===== src/rtl/wl_afifo_pkg.sv =====
// Shared constants and Gray-code helpers for the asynchronous FIFO pointer blocks.
// The helpers work on zero-extended 32-bit values, so callers cast to and from their own pointer width.
package wl_afifo_pkg;

    localparam int unsigned WL_AFIFO_L_DEFAULT = 3;
    localparam int unsigned WL_AFIFO_CODE_W    = 32;

    function automatic logic [WL_AFIFO_CODE_W-1:0] bin2gray(
        input logic [WL_AFIFO_CODE_W-1:0] bin
    );
        return bin ^ (bin >> 1);
    endfunction

    // Prefix XOR from the MSB down recovers the binary value.
    function automatic logic [WL_AFIFO_CODE_W-1:0] gray2bin(
        input logic [WL_AFIFO_CODE_W-1:0] gray
    );
        logic [WL_AFIFO_CODE_W-1:0] bin;
        bin = gray;
        for (int unsigned i = 1; i < WL_AFIFO_CODE_W; i++) begin
            bin = bin ^ (gray >> i);
        end
        return bin;
    endfunction

endpackage : wl_afifo_pkg


===== src/rtl/wl_afifo_wptr_full_if.sv =====
// Write-side bundle between the producer/FIFO RAM and the write pointer block.
// L is the FIFO address width; pointers carry one extra wrap bit.
interface wl_afifo_wptr_full_if
    import wl_afifo_pkg::*;
#(
    parameter int unsigned L = WL_AFIFO_L_DEFAULT
);

    logic         wclr;
    logic         winc;
    logic [L:0]   gray_rptr;
    logic         wen;
    logic [L-1:0] waddr;
    logic [L:0]   bin_wptr;
    logic [L:0]   gray_wptr;
    logic [L:0]   w2_gray_rptr;
    logic         wfull;
    logic         wovf;

    modport master (
        output wclr,
        output winc,
        output gray_rptr,
        input  wen,
        input  waddr,
        input  bin_wptr,
        input  gray_wptr,
        input  w2_gray_rptr,
        input  wfull,
        input  wovf
    );

    modport slave (
        input  wclr,
        input  winc,
        input  gray_rptr,
        output wen,
        output waddr,
        output bin_wptr,
        output gray_wptr,
        output w2_gray_rptr,
        output wfull,
        output wovf
    );

endinterface : wl_afifo_wptr_full_if


===== src/rtl/wl_sync2.sv =====
// Two-flop synchronizer for a Gray-coded pointer crossing into clk_i.
// Only the reset clears it; functional clears belong to the pointer owners.
module wl_sync2 #(
    parameter int unsigned W = 4
) (
    input  logic         clk_i,
    input  logic         rst_b_i,
    input  logic [W-1:0] d_i,
    output logic [W-1:0] q_o
);

    logic [W-1:0] meta_q;
    logic [W-1:0] sync_q;

    always_ff @(posedge clk_i or negedge rst_b_i) begin
        if (!rst_b_i) begin
            meta_q <= '0;
            sync_q <= '0;
        end else begin
            meta_q <= d_i;
            sync_q <= meta_q;
        end
    end

    assign q_o = sync_q;

endmodule : wl_sync2


===== src/rtl/wl_afifo_wptr_full.sv =====
// Write-domain pointer and full-flag stage of the asynchronous FIFO.
// Full is computed from the next pointer so a filling write blocks the very next request.
module wl_afifo_wptr_full
    import wl_afifo_pkg::*;
#(
    parameter int unsigned L = WL_AFIFO_L_DEFAULT
) (
    input  logic                 wclk,
    input  logic                 wrst_b,
    wl_afifo_wptr_full_if.slave  bus
);

    localparam int unsigned PW = L + 1;

    logic [PW-1:0] bin_q,   bin_d;
    logic [PW-1:0] gray_q,  gray_d;
    logic          wfull_q, wfull_d;
    logic          wovf_q,  wovf_d;

    logic [PW-1:0] w2_gray_rptr;
    logic [PW-1:0] bin_next;
    logic [PW-1:0] gray_next;
    logic [PW-1:0] full_gray;
    logic          full_val;
    logic          wen_c;

    wl_sync2 #(
        .W (PW)
    ) u_rptr_sync (
        .clk_i   (wclk),
        .rst_b_i (wrst_b),
        .d_i     (bus.gray_rptr),
        .q_o     (w2_gray_rptr)
    );

    // Full when the next write pointer equals the synced read pointer with its two top Gray bits inverted.
    always_comb begin
        wen_c     = bus.winc & ~wfull_q;
        bin_next  = bin_q + PW'(wen_c);
        gray_next = PW'(bin2gray(WL_AFIFO_CODE_W'(bin_next)));
        full_gray = {~w2_gray_rptr[L:L-1], w2_gray_rptr[L-2:0]};
        full_val  = (gray_next == full_gray);
    end

    // Next-state: clear wins over any write in the same cycle.
    always_comb begin
        bin_d   = bin_next;
        gray_d  = gray_next;
        wfull_d = full_val;
        wovf_d  = wovf_q | (bus.winc & wfull_q);
        if (bus.wclr) begin
            bin_d   = '0;
            gray_d  = '0;
            wfull_d = 1'b0;
            wovf_d  = 1'b0;
        end
    end

    always_ff @(posedge wclk or negedge wrst_b) begin
        if (!wrst_b) begin
            bin_q   <= '0;
            gray_q  <= '0;
            wfull_q <= 1'b0;
            wovf_q  <= 1'b0;
        end else begin
            bin_q   <= bin_d;
            gray_q  <= gray_d;
            wfull_q <= wfull_d;
            wovf_q  <= wovf_d;
        end
    end

    assign bus.wen          = wen_c;
    assign bus.waddr        = bin_q[L-1:0];
    assign bus.bin_wptr     = bin_q;
    assign bus.gray_wptr    = gray_q;
    assign bus.w2_gray_rptr = w2_gray_rptr;
    assign bus.wfull        = wfull_q;
    assign bus.wovf         = wovf_q;

endmodule : wl_afifo_wptr_full


===== src/flat_wrapper.sv =====
// flat-port wrapper written by rule: the top's interface ports become plain ports
module wl_afifo_wptr_full_flat import wl_afifo_pkg::*;
#(
    parameter int unsigned L = WL_AFIFO_L_DEFAULT
)
  (wclk, wrst_b, bus_wclr, bus_winc, bus_gray_rptr, bus_wen, bus_waddr, bus_bin_wptr, bus_gray_wptr, bus_w2_gray_rptr, bus_wfull, bus_wovf);
  wl_afifo_wptr_full_if #(.L(L)) bus_i ();
  input  logic wclk;
  input  logic wrst_b;
  input wire logic [$bits(bus_i.wclr)-1:0] bus_wclr;
  input wire logic [$bits(bus_i.winc)-1:0] bus_winc;
  input wire logic [$bits(bus_i.gray_rptr)-1:0] bus_gray_rptr;
  output wire logic [$bits(bus_i.wen)-1:0] bus_wen;
  output wire logic [$bits(bus_i.waddr)-1:0] bus_waddr;
  output wire logic [$bits(bus_i.bin_wptr)-1:0] bus_bin_wptr;
  output wire logic [$bits(bus_i.gray_wptr)-1:0] bus_gray_wptr;
  output wire logic [$bits(bus_i.w2_gray_rptr)-1:0] bus_w2_gray_rptr;
  output wire logic [$bits(bus_i.wfull)-1:0] bus_wfull;
  output wire logic [$bits(bus_i.wovf)-1:0] bus_wovf;
  assign bus_i.wclr = bus_wclr;
  assign bus_i.winc = bus_winc;
  assign bus_i.gray_rptr = bus_gray_rptr;
  assign bus_wen = bus_i.wen;
  assign bus_waddr = bus_i.waddr;
  assign bus_bin_wptr = bus_i.bin_wptr;
  assign bus_gray_wptr = bus_i.gray_wptr;
  assign bus_w2_gray_rptr = bus_i.w2_gray_rptr;
  assign bus_wfull = bus_i.wfull;
  assign bus_wovf = bus_i.wovf;
  wl_afifo_wptr_full #(.L(L)) u_core (.wclk(wclk), .wrst_b(wrst_b), .bus(bus_i));
endmodule

===== config.mk =====
export PLATFORM = asap7
export DESIGN_NAME = wl_afifo_wptr_full_flat
export DESIGN_NICKNAME = d
export VERILOG_FILES = /design/src/rtl/wl_afifo_pkg.sv /design/src/rtl/wl_afifo_wptr_full_if.sv /design/src/rtl/wl_sync2.sv /design/src/rtl/wl_afifo_wptr_full.sv /design/src/flat_wrapper.sv
export SDC_FILE = /design/constraint.sdc
export NUM_CORES = 1
export LEC_CHECK = 0
export BUFFER_PORTS_ARGS = -buffer_cell BUFx4_ASAP7_75t_R
export CORE_ASPECT_RATIO = 0.75
export CORE_MARGIN = 2
export CORE_UTILIZATION = 50
export CORNER = BC
export DETAILED_ROUTE_END_ITERATION = 16
export GPL_TIMING_DRIVEN = 0
export PLACE_DENSITY = 0.77
export SYNTH_ARGS = -nofsm -noshare
export SYNTH_HDL_FRONTEND = slang
export SYNTH_SLANG_ARGS = --single-unit

===== constraint.sdc =====
# times in ps, capacitances in fF
create_clock -name wclk -period 250 [get_ports wclk]
set_clock_uncertainty 10 [all_clocks]
set_input_delay 25 -clock wclk [delete_from_list [all_inputs] [get_ports wclk]]
set_output_delay 25 -clock wclk [all_outputs]
set_load 1 [all_outputs]

==> impl_results.md, run 1 <==
- Overall track demand over capacity in global routing: 3.78%
- Family with the most delay on the worst path: simple AND/OR/NAND/NOR gates
- Antenna diode count: 0
- Area of the core region: 22.5 sq um
- Sequential element share of the synthesized area: 53.9%
- Total placed cells including tap cells: 148
- Final net count: 142
- Die Height: 8.24 um
- Yosys Warn Count: 1
- Average wire per cell in the routed design: 1.42 um
- Proportion of power drawn by the clock network: 35.8%
- # fillers: 119
- Final worst path period need: 192 ps
- Mean area per synthesized cell: 0.155 sq um
- Cell Pwr Density: 12,200 nW/um^2
- Global-route wire length before repair: 383 um
- Arrival time worst endpoint: 203 ps
- Worst VDD drop: 0.00675 V
- Number of instances in the synthesized netlist: 77
- Top layer reached by signal wires: M5
- Combinational Power Share: 24.8%
- X dimension of the die: 9.65 um
- Slowest stage cell on the critical path: DFFASRHQNx1_ASAP7_75t_R
- Sequential share of power: 39.4%
- Setup crit end kind: register
- Switching Fraction: 28.0%
- Total number of placement rows: 15
- Worst Path Max Fanout: 6
- Max Clk Rate: 5210 MHz
- Number of synthesized register bits: 17
- Die Outline Area: 79.4 sq um
- Vias in the first global route: 829
- Setup repair after global routing missed its margin: no
- Number of buffer and inverter stages on the critical path: 0
- Sw Pwr: 58.9 uW
- Worst hold path class: in -> reg
- Post-layout power: 211 uW
- Largest incremental delay on the critical path: 54 ps
- Critical path startpoint category: register
- Ys flop type: DFFASRHQNx1_ASAP7_75t_R
- Crit share post-route: 76.7%
- Worst hold start: bus_wclr
- Clock root buffer: BUFx2_ASAP7_75t_R
- Number of buffers between clock root and the deepest sink: 2
- Overall overflow remaining after global route: 0
- Area leader, netlist: DFFASRHQNx1_ASAP7_75t_R
- Num ports: 26
- Clock Latency Late Sink: 33 ps
- Critical Path RT: 261 ps
- Crit path cell chain: NAND2x2 > OR3x1 > AO21x1 > AO221x1 > AND5x2
- Hold Worst Slack: 3.44 ps
- Setup crit start: u_core.bus.wfull
- Netlist cell types: 23
- Clock tree from TritonCTS: done
- Largest net degree at the start of global routing: 18
- # port buffers: 25
- Routed wl M4: 38 um
- Fraction of synthesized cell area taken by the top area cell type: 53.9%
- Worst-path clk slew: 21 ps
- Slew Viols, Final: 0
- Run status: finished clean
- DRT Pass-1 Iters: 2
- Routability congestion estimate from global placement: 0.485
- Reg2Reg Launch Point: u_core.bus.wfull
- Area added between synthesis and finish: 45.0%
- Worst rel slew slack: 82.8%
- CTS Buf Count: 3
- Hpwl dp: 187 um
- Critical path class: reg -> reg
- H-tree depth reported by CTS: 1
- Share of the core filled with cells: 77.0%
- M2 Routed Length: 77 um
- Top cells by area, synth: DFFASRHQNx1_ASAP7_75t_R (54%), XNOR2x2_ASAP7_75t_R (8.0%), INVx1_ASAP7_75t_R (6.2%), AND2x2_ASAP7_75t_R (2.9%), AND5x2_ASAP7_75t_R (2.4%)
- Post-route non-filler standard cell count: 163
- Iteration-0 DRC Markers: 30
- Via count: 812
- Total clock sinks: 17
- Number of vias per cell after detailed routing: 4.98
- Max-Cap Viols: 0
- Count of final hold-check violations: 0
- Slew at the pin closest to its max-slew limit: 55.0 ps
- Detailed-route wire length: 232 um
- Ys async rst share: 100%
- Post-synth design cell area: 12.0 sq um
- Leak pwr: 0.00880 uW
- Count of nets left with antenna violations after detail routing: 0
- Pint: 152 uW
- Residual DRC: 0
- Fin Setup TNS: 0 ps
- Proportion of layout cells with a drive suffix above 1: 46.6%
- Setup Buffers After CTS: 0
- Total length of routed M3 wires: 106 um
- Setup Viol. Count Final: 0
- Effective utilization at floorplan: 53.1%
-- registers in the layout (all words and copies together) (netlist names) --
| register | count |
|---|---|
| u_core.bus.bin_wptr | 4 |
| u_core.u_rptr_sync.q_o | 4 |
| u_core.u_rptr_sync.meta_q | 4 |
| u_core.bus.gray_wptr | 3 |
| u_core.bus.wovf | 1 |
| u_core.bus.wfull | 1 |
-- power by group through the flow --
| stage | registers [uW] | logic, uW | clock network, uW |
|---|---|---|---|
| 2_1_floorplan | 84.8 | 29.0 | 0 |
| 3_3_place_gp | 85.1 | 48.5 | 0 |
| 3_5_place_dp | 85.2 | 48.8 | 0 |
| 4_1_cts | 83.0 | 52.8 | 76.0 |
| 5_1_grt | 83.3 | 54.9 | 78.8 |
| 6_report | 83.0 | 52.3 | 75.4 |
-- layer usage --
metal  vias to the layer above  global-route usage (%)
M1                         326                       -
M2                         426                    7.14
M3                          51                    7.28
M4                           9                    3.30
M5                           0                   0.886
M6                           0                       0
M7                           -                       0
-- path summary, 6_finish.rpt --
| check | endpoint | cells after the start | slack [ps] |
|---|---|---|---|
| max | u_core.bus.wfull | 5 | 58 |
| min | u_core.bus.gray_wptr[2] | 3 | 3 |
| max reg2reg | u_core.bus.wfull | 5 | 58 |
| min reg2reg | u_core.u_rptr_sync.q_o[0] | 1 | 22 |
| max in group asynchronous | u_core.bus.wovf | 3 | 203 |
| min in group asynchronous | u_core.bus.gray_wptr[2] | 3 | 14 |
-- repair_timing --
action                    4_1_cts  5_1_grt
hold endpoints to repair       24        0
gates resized for setup         0        0
hold buffers                   11        0
-- cells in the final DEF, fill, tap and decap left out, types with 2 or more instances in the layout --
cell and instances:
AO21x1_ASAP7_75t_R 3, TIEHIx1_ASAP7_75t_R 17, INVx4_ASAP7_75t_R 2, INVx1_ASAP7_75t_R 17, BUFx4_ASAP7_75t_R 25, OR4x1_ASAP7_75t_R 2, AND3x1_ASAP7_75t_R 3, XNOR2x2_ASAP7_75t_R 6
OR3x1_ASAP7_75t_R 2, NOR2x1_ASAP7_75t_R 2, BUFx2_ASAP7_75t_R 18, AND2x2_ASAP7_75t_R 4, OAI21x1_ASAP7_75t_R 2, NAND2x1_ASAP7_75t_R 3, DFFASRHQNx1_ASAP7_75t_R 17
-- worst min-delay path, stage by stage --
cell and delay, ps:
BUFx2_ASAP7_75t_R 10, BUFx4_ASAP7_75t_R 18, AOI21x1_ASAP7_75t_R 6
-- kinds of logic after synthesis --
kind of cell	synth area share, %
other cells	0.366
simple gates	17.7
compound gates	7.80
xor+xnor	9.39
buf+inv	10.9
flops	53.9
-- through the flow --
step / worst slack (ps) / area [sq um]
floorplan: 65.7 / 12.7
global placement: 61.2 / 16.1
detailed placement: 61.2 / 16.1
CTS: 58.9 / 17.3
global route: 54.2 / 17.3
finish: 58.1 / 17.3
-- layout make-up --
class	count	area (sq um)	area share, %
Buffer	5	0.379	2.19
Clock buffer	4	0.452	2.61
Inverter	19	0.919	5.30
Multi-Input combinational cell	35	4.17	24.1
Sequential cell	17	6.44	37.2
Tap cell	30	0.875	5.05
Tie cell	17	0.744	4.29
Timing Repair Buffer	36	3.35	19.3
-- cell usage after synthesis (2+ instances only) --
master	count
AND3x1_ASAP7_75t_R	3
NOR2x1_ASAP7_75t_R	2
AO21x1_ASAP7_75t_R	3
INVx1_ASAP7_75t_R	17
OR3x1_ASAP7_75t_R	2
AND2x2_ASAP7_75t_R	4
BUFx2_ASAP7_75t_R	4
OAI21x1_ASAP7_75t_R	2
OR4x1_ASAP7_75t_R	2
INVx4_ASAP7_75t_R	2
XNOR2x2_ASAP7_75t_R	6
DFFASRHQNx1_ASAP7_75t_R	17
NAND2x1_ASAP7_75t_R	3
Power figures use the tool's default switching activity.
==> run 2: changes to the inputs <==
==> constraint.sdc (replaced) <==
# times in ps, capacitances in fF
create_clock -name wclk -period 180 [get_ports wclk]
set_clock_uncertainty 10 [all_clocks]
set_input_delay 18 -clock wclk [delete_from_list [all_inputs] [get_ports wclk]]
set_output_delay 18 -clock wclk [all_outputs]
set_load 1 [all_outputs]
==> run 2 against run 1 <==
The run now ends with setup timing unresolved. Worst hold slack gained 2.5 ps. Non-clock buffer count grew 18. Clock power grew 41%. Sequential cell count is the same. Combinational power grew 83%. Maximum frequency grew 3.8%. Cell count grew 11%. Global-route usage grew 0.53 points. Final area grew 9.7%. Count of clock-buffer cells in the layout is the same. Sequential power grew 35%. Setup slack lost 63 ps. Critical endpoint unchanged. Highest routed layer unchanged.
==> impl_results.md, run 2 (synthesis gave the netlist of run 1 again) <==
- Final net count: 160
- Critical path class: reg -> reg
- Top layer reached by signal wires: M5
- Residual DRC: 0
- Average wire per cell in the routed design: 1.52 um
- X dimension of the die: 9.65 um
- Worst VDD drop: 0.0103 V
- Total number of placement rows: 15
- Clock root buffer: BUFx2_ASAP7_75t_R
- # fillers: 106
- Number of buffer and inverter stages on the critical path: 1
- Die Height: 8.24 um
- Worst-path clk slew: 21 ps
- Cts repair resizes: 0
- Violations in the final reports: setup timing
- Routed wl M4: 37 um
- PnR worst setup slack: -4.86 ps
- Hpwl dp: 195 um
- Commonest non-fill, non-tap cell in the layout: BUFx4_ASAP7_75t_R
- Total clock sinks: 17
- Dpl cell area: 16.1 sq um
- Cell Pwr Density: 16,500 nW/um^2
- # port buffers: 25
- Overall track demand over capacity in global routing: 4.31%
- Global-route wire length before repair: 426 um
- Crit share post-route: 103%
- Final worst path period need: 185 ps
- Routability congestion estimate from global placement: 0.485
- Setup Viol. Count Final: 1
- Critical Path RT: 192 ps
- H-tree depth reported by CTS: 1
- Family with the most delay on the worst path: simple AND/OR/NAND/NOR gates
- CTS Buf Count: 3
- Total non-filler cell area in the finished layout: 19.0 sq um
- Max-Cap Viols: 0
- Critical path startpoint category: register
- Num ports: 26
- DRT Pass-1 Iters: 3
- Setup repair after global routing missed its margin: yes
- Slew at the pin closest to its max-slew limit: 54.3 ps
- Number of buffers between clock root and the deepest sink: 2
- Worst rel slew slack: 83.0%
- Arrival time worst endpoint: 197 ps
- Slew Viols, Final: 0
- Total length of routed M3 wires: 140 um
- Max Clk Rate: 5410 MHz
- Clock Latency Late Sink: 33 ps
- Setup crit end kind: register
- Largest incremental delay on the critical path: 52 ps
- Slowest stage cell on the critical path: DFFASRHQNx1_ASAP7_75t_R
- Largest net degree at the start of global routing: 18
- Vias in the first global route: 872
- Total placed cells including tap cells: 148
- Worst Path Max Fanout: 4
- Area added between synthesis and finish: 59.0%
- Number of vias per cell after detailed routing: 5.01
- Crit path cell chain: NAND2x2 > BUFx6f > OR4x1 > OAI21x1 > AO221x1 > AND5x2
- Proportion of layout cells with a drive suffix above 1: 53.0%
- Count of nets left with antenna violations after detail routing: 0
- Count of final hold-check violations: 0
- M2 Routed Length: 92 um
- Run status: finished, violations left
- Leak pwr: 0.0107 uW
- Clock tree from TritonCTS: done
- Post-route non-filler standard cell count: 181
- Antenna diode count: 0
- Area of the core region: 22.5 sq um
- Iteration-0 DRC Markers: 9
- Highest-count cells in the layout ignoring fill and taps: BUFx4_ASAP7_75t_R (25), BUFx2_ASAP7_75t_R (23), INVx1_ASAP7_75t_R (17), DFFASRHQNx1_ASAP7_75t_R (17), TIEHIx1_ASAP7_75t_R (17)
- Via count: 906
- Detailed-route wire length: 276 um
- Fin Setup TNS: -4.86 ps
- Die Outline Area: 79.4 sq um
- Effective utilization at floorplan: 53.1%
- Worst hold path class: in -> async
- Overall overflow remaining after global route: 0
run 2: cell type report:
cell class	instances	area, sq um	area share [%]
Multi-Input combinational cell	35	4.17	21.9
Buffer	5	0.379	1.99
Tap cell	30	0.875	4.60
Timing Repair Buffer	54	5.03	26.5
Sequential cell	17	6.44	33.9
Clock buffer	4	0.452	2.38
Tie cell	17	0.744	3.91
Inverter	19	0.919	4.83
run 2: layer usage:
layer | vias up | GRT usage [%]
M1 | 362 | -
M2 | 479 | 7.74
M3 | 53 | 9.30
M4 | 12 | 2.98
M5 | 0 | 0.886
M6 | 0 | 0
M7 | - | 0
run 2: final timing paths:
kind                                              start                   endpoint  slack, ps  cells past startpoint
max reg2reg                            u_core.bus.wfull           u_core.bus.wfull         -5                      6
min                                              wrst_b    u_core.bus.gray_wptr[1]          6                      3
min reg2reg                u_core.u_rptr_sync.meta_q[1]  u_core.u_rptr_sync.q_o[1]         21                      1
max                                    u_core.bus.wfull           u_core.bus.wfull         -5                      6
max in group asynchronous                        wrst_b            u_core.bus.wovf        141                      3
min in group wclk                              bus_winc            u_core.bus.wovf          7                      3
run 2: worst register-to-register path, stage delays in order (launching register included):
cell                     delay, ps
DFFASRHQNx1_ASAP7_75t_R         52
NAND2x2_ASAP7_75t_R             13
BUFx6f_ASAP7_75t_R              16
OR4x1_ASAP7_75t_R               28
OAI21x1_ASAP7_75t_R              7
AO221x1_ASAP7_75t_R             20
AND5x2_ASAP7_75t_R              29
run 2: through the flow:
stage	power (uW)	hold WS (ps)	setup slack, ps	util, %
final	313	5.98	-4.86	84.4
after global routing	322	5.08	-7.80	84.4
after CTS	309	0.0568	-2.02	82.3
after detailed placement	186	14.3	-8.40	71.4
after global placement	185	14.3	-8.99	71.4
after floorplan	158	-8.90	-4.32	-
run 2: power breakdown:
part,leakage [uW],total (uW),switching (uW),internal [uW]
registers,0.00188,112,4.12,108
clock network,0.000359,106,45.7,59.9
logic,0.00844,95.5,37.6,57.9
total,0.0107,313,87.5,226
run 2: timing repair:
item / 4_1_cts / 5_1_grt
endpoints found under the hold margin: 24 / 3
hold buffers: 13 / 3
endpoints found under the setup margin: 2 / 1
pin swaps: 9 / 10
setup buffers: 10 / 3
==> run 3: changes to the inputs <==
--- a/config.mk
+++ b/config.mk
@@ -15,4 +15,6 @@
 export PLACE_DENSITY = 0.77
 export SYNTH_ARGS = -nofsm -noshare
 export SYNTH_HDL_FRONTEND = slang
+export SYNTH_HIERARCHICAL = 1
+export SYNTH_MINIMUM_KEEP_SIZE = 0
 export SYNTH_SLANG_ARGS = --single-unit
==> run 3 against run 2 <==
The flow still finishes with violations (setup timing). Final area shrank 4.8%. Maximum frequency grew 0.28%. Combinational power shrank 19%. Register-to-register slack is essentially flat. Die area grew 0.52%. Non-clock buffer count shrank 10. Cell count shrank 6.1%. Via count shrank 5.8%. Area after synthesis grew 0.97%. Utilization shrank 4.8 points. Critical path type unchanged. Highest routed layer unchanged.
==> impl_results.md, run 3 <==
- Fraction of synthesized cell area taken by the top area cell type: 53.4%
- Routability congestion estimate from global placement: 0.495
- Average wire per cell in the routed design: 1.39 um
- Detailed-route wire length: 237 um
- Arrival time worst endpoint: 196 ps
- # fillers: 112
- Worst Setup Slack post-DPL: -8.64 ps
- Top cells by area, synth: DFFASRHQNx1_ASAP7_75t_R (53%), INVx3_ASAP7_75t_R (6.0%), XNOR2x2_ASAP7_75t_R (4.0%), INVx1_ASAP7_75t_R (3.6%), AND2x2_ASAP7_75t_R (2.9%)
- Setup repair after global routing missed its margin: yes
- Number of vias per cell after detailed routing: 5.02
- Die Height: 8.26 um
- X dimension of the die: 9.67 um
- Crit share post-route: 102%
- Number of instances in the synthesized netlist: 77
- Final net count: 149
- DRT Pass-1 Iters: 2
- Total clock sinks: 17
- Max Clk Rate: 5420 MHz
- Area of the core region: 22.7 sq um
- Slowest stage cell on the critical path: DFFASRHQNx1_ASAP7_75t_R
- Overall track demand over capacity in global routing: 3.78%
- H-tree depth reported by CTS: 1
- Number of synthesized register bits: 17
- Max-Cap Viols: 0
- Violations in the final reports: setup timing
- Critical path startpoint category: register
- Mean area per synthesized cell: 0.157 sq um
- Worst VDD drop: 0.00752 V
- Count of final hold-check violations: 0
- Slew Viols, Final: 0
- Commonest non-fill, non-tap cell in the layout: BUFx4_ASAP7_75t_R
- Count of nets left with antenna violations after detail routing: 0
- Area leader, netlist: DFFASRHQNx1_ASAP7_75t_R
- Global-route wire length before repair: 376 um
- Family with the most delay on the worst path: compound AO/OA/AOI/OAI gates
- Critical Path RT: 192 ps
- Largest incremental delay on the critical path: 55 ps
- Ys async rst share: 100%
- # port buffers: 25
- Worst hold path class: in -> reg
- Setup Viol. Count Final: 1
- Hpwl dp: 184 um
- Largest net degree at the start of global routing: 18
- Clock root buffer: BUFx2_ASAP7_75t_R
- Hold Worst Slack: 6.51 ps
- Number of buffers between clock root and the deepest sink: 2
- Area added between synthesis and finish: 49.9%
- Netlist cell types: 25
- Residual DRC: 0
- Reg-to-reg slack, setup: -4 ps
- Dominant cell by count in the synthesized netlist: DFFASRHQNx1_ASAP7_75t_R
- Worst Path Max Fanout: 6
- Effective utilization at floorplan: 53.1%
- Setup crit end kind: register
- Highest-count cells in the layout ignoring fill and taps: BUFx4_ASAP7_75t_R (25), BUFx2_ASAP7_75t_R (23), DFFASRHQNx1_ASAP7_75t_R (17), TIEHIx1_ASAP7_75t_R (17)
- Post-synth design cell area: 12.1 sq um
- Number of buffer and inverter stages on the critical path: 0
- Worst-path clk slew: 21 ps
- Proportion of layout cells with a drive suffix above 1: 57.1%
- Iteration-0 DRC Markers: 3
- Critical path class: reg -> reg
- Fin Setup TNS: -4.35 ps
- Via count: 853
- Run status: finished, violations left
- Overall overflow remaining after global route: 0
- Clock tree from TritonCTS: done
- Leak pwr: 0.00976 uW
- Top post-synthesis cells by count: DFFASRHQNx1_ASAP7_75t_R (17), INVx1_ASAP7_75t_R (10), INVx3_ASAP7_75t_R (10)
- Num ports: 26
- Ys flop type: DFFASRHQNx1_ASAP7_75t_R
- Vias in the first global route: 771
- Crit path cell chain: NAND2x2 > OA211x2 > AO21x1 > AO221x1 > AND5x2
- Die Outline Area: 79.9 sq um
- Clock Latency Late Sink: 33 ps
- Total number of placement rows: 15
- Post-layout power: 295 uW
- Antenna diode count: 0
- Slew at the pin closest to its max-slew limit: 54.3 ps
- PnR worst setup slack: -4.35 ps
- Share of the core filled with cells: 79.6%
- Worst rel slew slack: 83.0%
- Cell Pwr Density: 16,300 nW/um^2
- Final worst path period need: 184 ps
- Sequential element share of the synthesized area: 53.4%
- CTS Buf Count: 3
- Yosys Warn Count: 34
-- run 3: changes by cell type in the layout (fill, tap and decap cells not counted), sizes merged, moves of 2 or more --
| cell | before | now |
|---|---|---|
| BUF | 63 | 53 |
| OA211 | 0 | 2 |
| OR2 | 0 | 2 |
| OR4 | 2 | 0 |
-- run 3: cells by family after synthesis --
| logic type | share of synthesized area, % |
|---|---|
| buffers and inverters | 13.3 |
| DFF | 53.4 |
| and+or+nand+nor | 14.6 |
| AOI/OAI and AO/OA | 8.33 |
| xor gates and xnor gates | 9.66 |
| other | 0.725 |
-- run 3: tightest hold or removal path: stages --
cell and delay [ps]:
BUFx4_ASAP7_75t_R 17, AO21x1_ASAP7_75t_R 15, AND2x2_ASAP7_75t_R 13
-- run 3: repair_timing --
| action | 4_1_cts | 5_1_grt |
|---|---|---|
| pin swaps | 3 | 1 |
| hold endpoints to repair | 23 | 4 |
| setup endpoints to repair | 1 | 1 |
| hold buffers | 12 | 4 |
| setup buffers | 3 | 0 |
| resized for setup | 0 | 1 |
-- run 3: final timing paths --
check,start,end,cells after the start
min,bus_winc,u_core/bus.wovf,3
max,u_core/bus.wfull,u_core/bus.wfull,5
max reg2reg,u_core/bus.wfull,u_core/bus.wfull,5
min in group asynchronous,wrst_b,u_core/u_rptr_sync/q_o[1],3
min reg2reg,u_core/u_rptr_sync/meta_q[2],u_core/u_rptr_sync/q_o[2],1
max in group asynchronous,wrst_b,u_core/u_rptr_sync/q_o[2],3
-- run 3: cell type report --
| class | instances | area (sq um) | share of cell area [%] |
|---|---|---|---|
| Tie cell | 17 | 0.744 | 4.11 |
| Timing Repair Buffer | 44 | 3.98 | 22.0 |
| Sequential cell | 17 | 6.44 | 35.6 |
| Tap cell | 30 | 0.875 | 4.83 |
| Multi-Input combinational cell | 33 | 3.99 | 22.1 |
| Buffer | 5 | 0.437 | 2.42 |
| Inverter | 20 | 1.17 | 6.45 |
| Clock buffer | 4 | 0.452 | 2.50 |
-- run 3: where the power goes --
group          internal, uW  switching, uW
logic                  43.9           33.6
registers               107           4.74
clock network          60.0           45.3
total                   211           83.6
-- run 3: through the flow --
| step | area, sq um | cells |
|---|---|---|
| global placement | 16.2 | 147 |
| global route | 18.1 | 170 |
| detailed placement | 16.2 | 147 |
| finish | 18.1 | 170 |
| CTS | 17.7 | 166 |
| floorplan | 12.7 | 92 |
-- run 3: layer usage --
| layer | vias to the layer above | routed length [um] | GRT usage [%] |
|---|---|---|---|
| M7 | - | 0 | 0 |
| M5 | 0 | 12 | 1.14 |
| M6 | 0 | 0 | 0 |
| M4 | 16 | 24 | 2.46 |
| M1 | 332 | - | - |
| M2 | 450 | 76 | 6.77 |
| M3 | 55 | 123 | 7.98 |
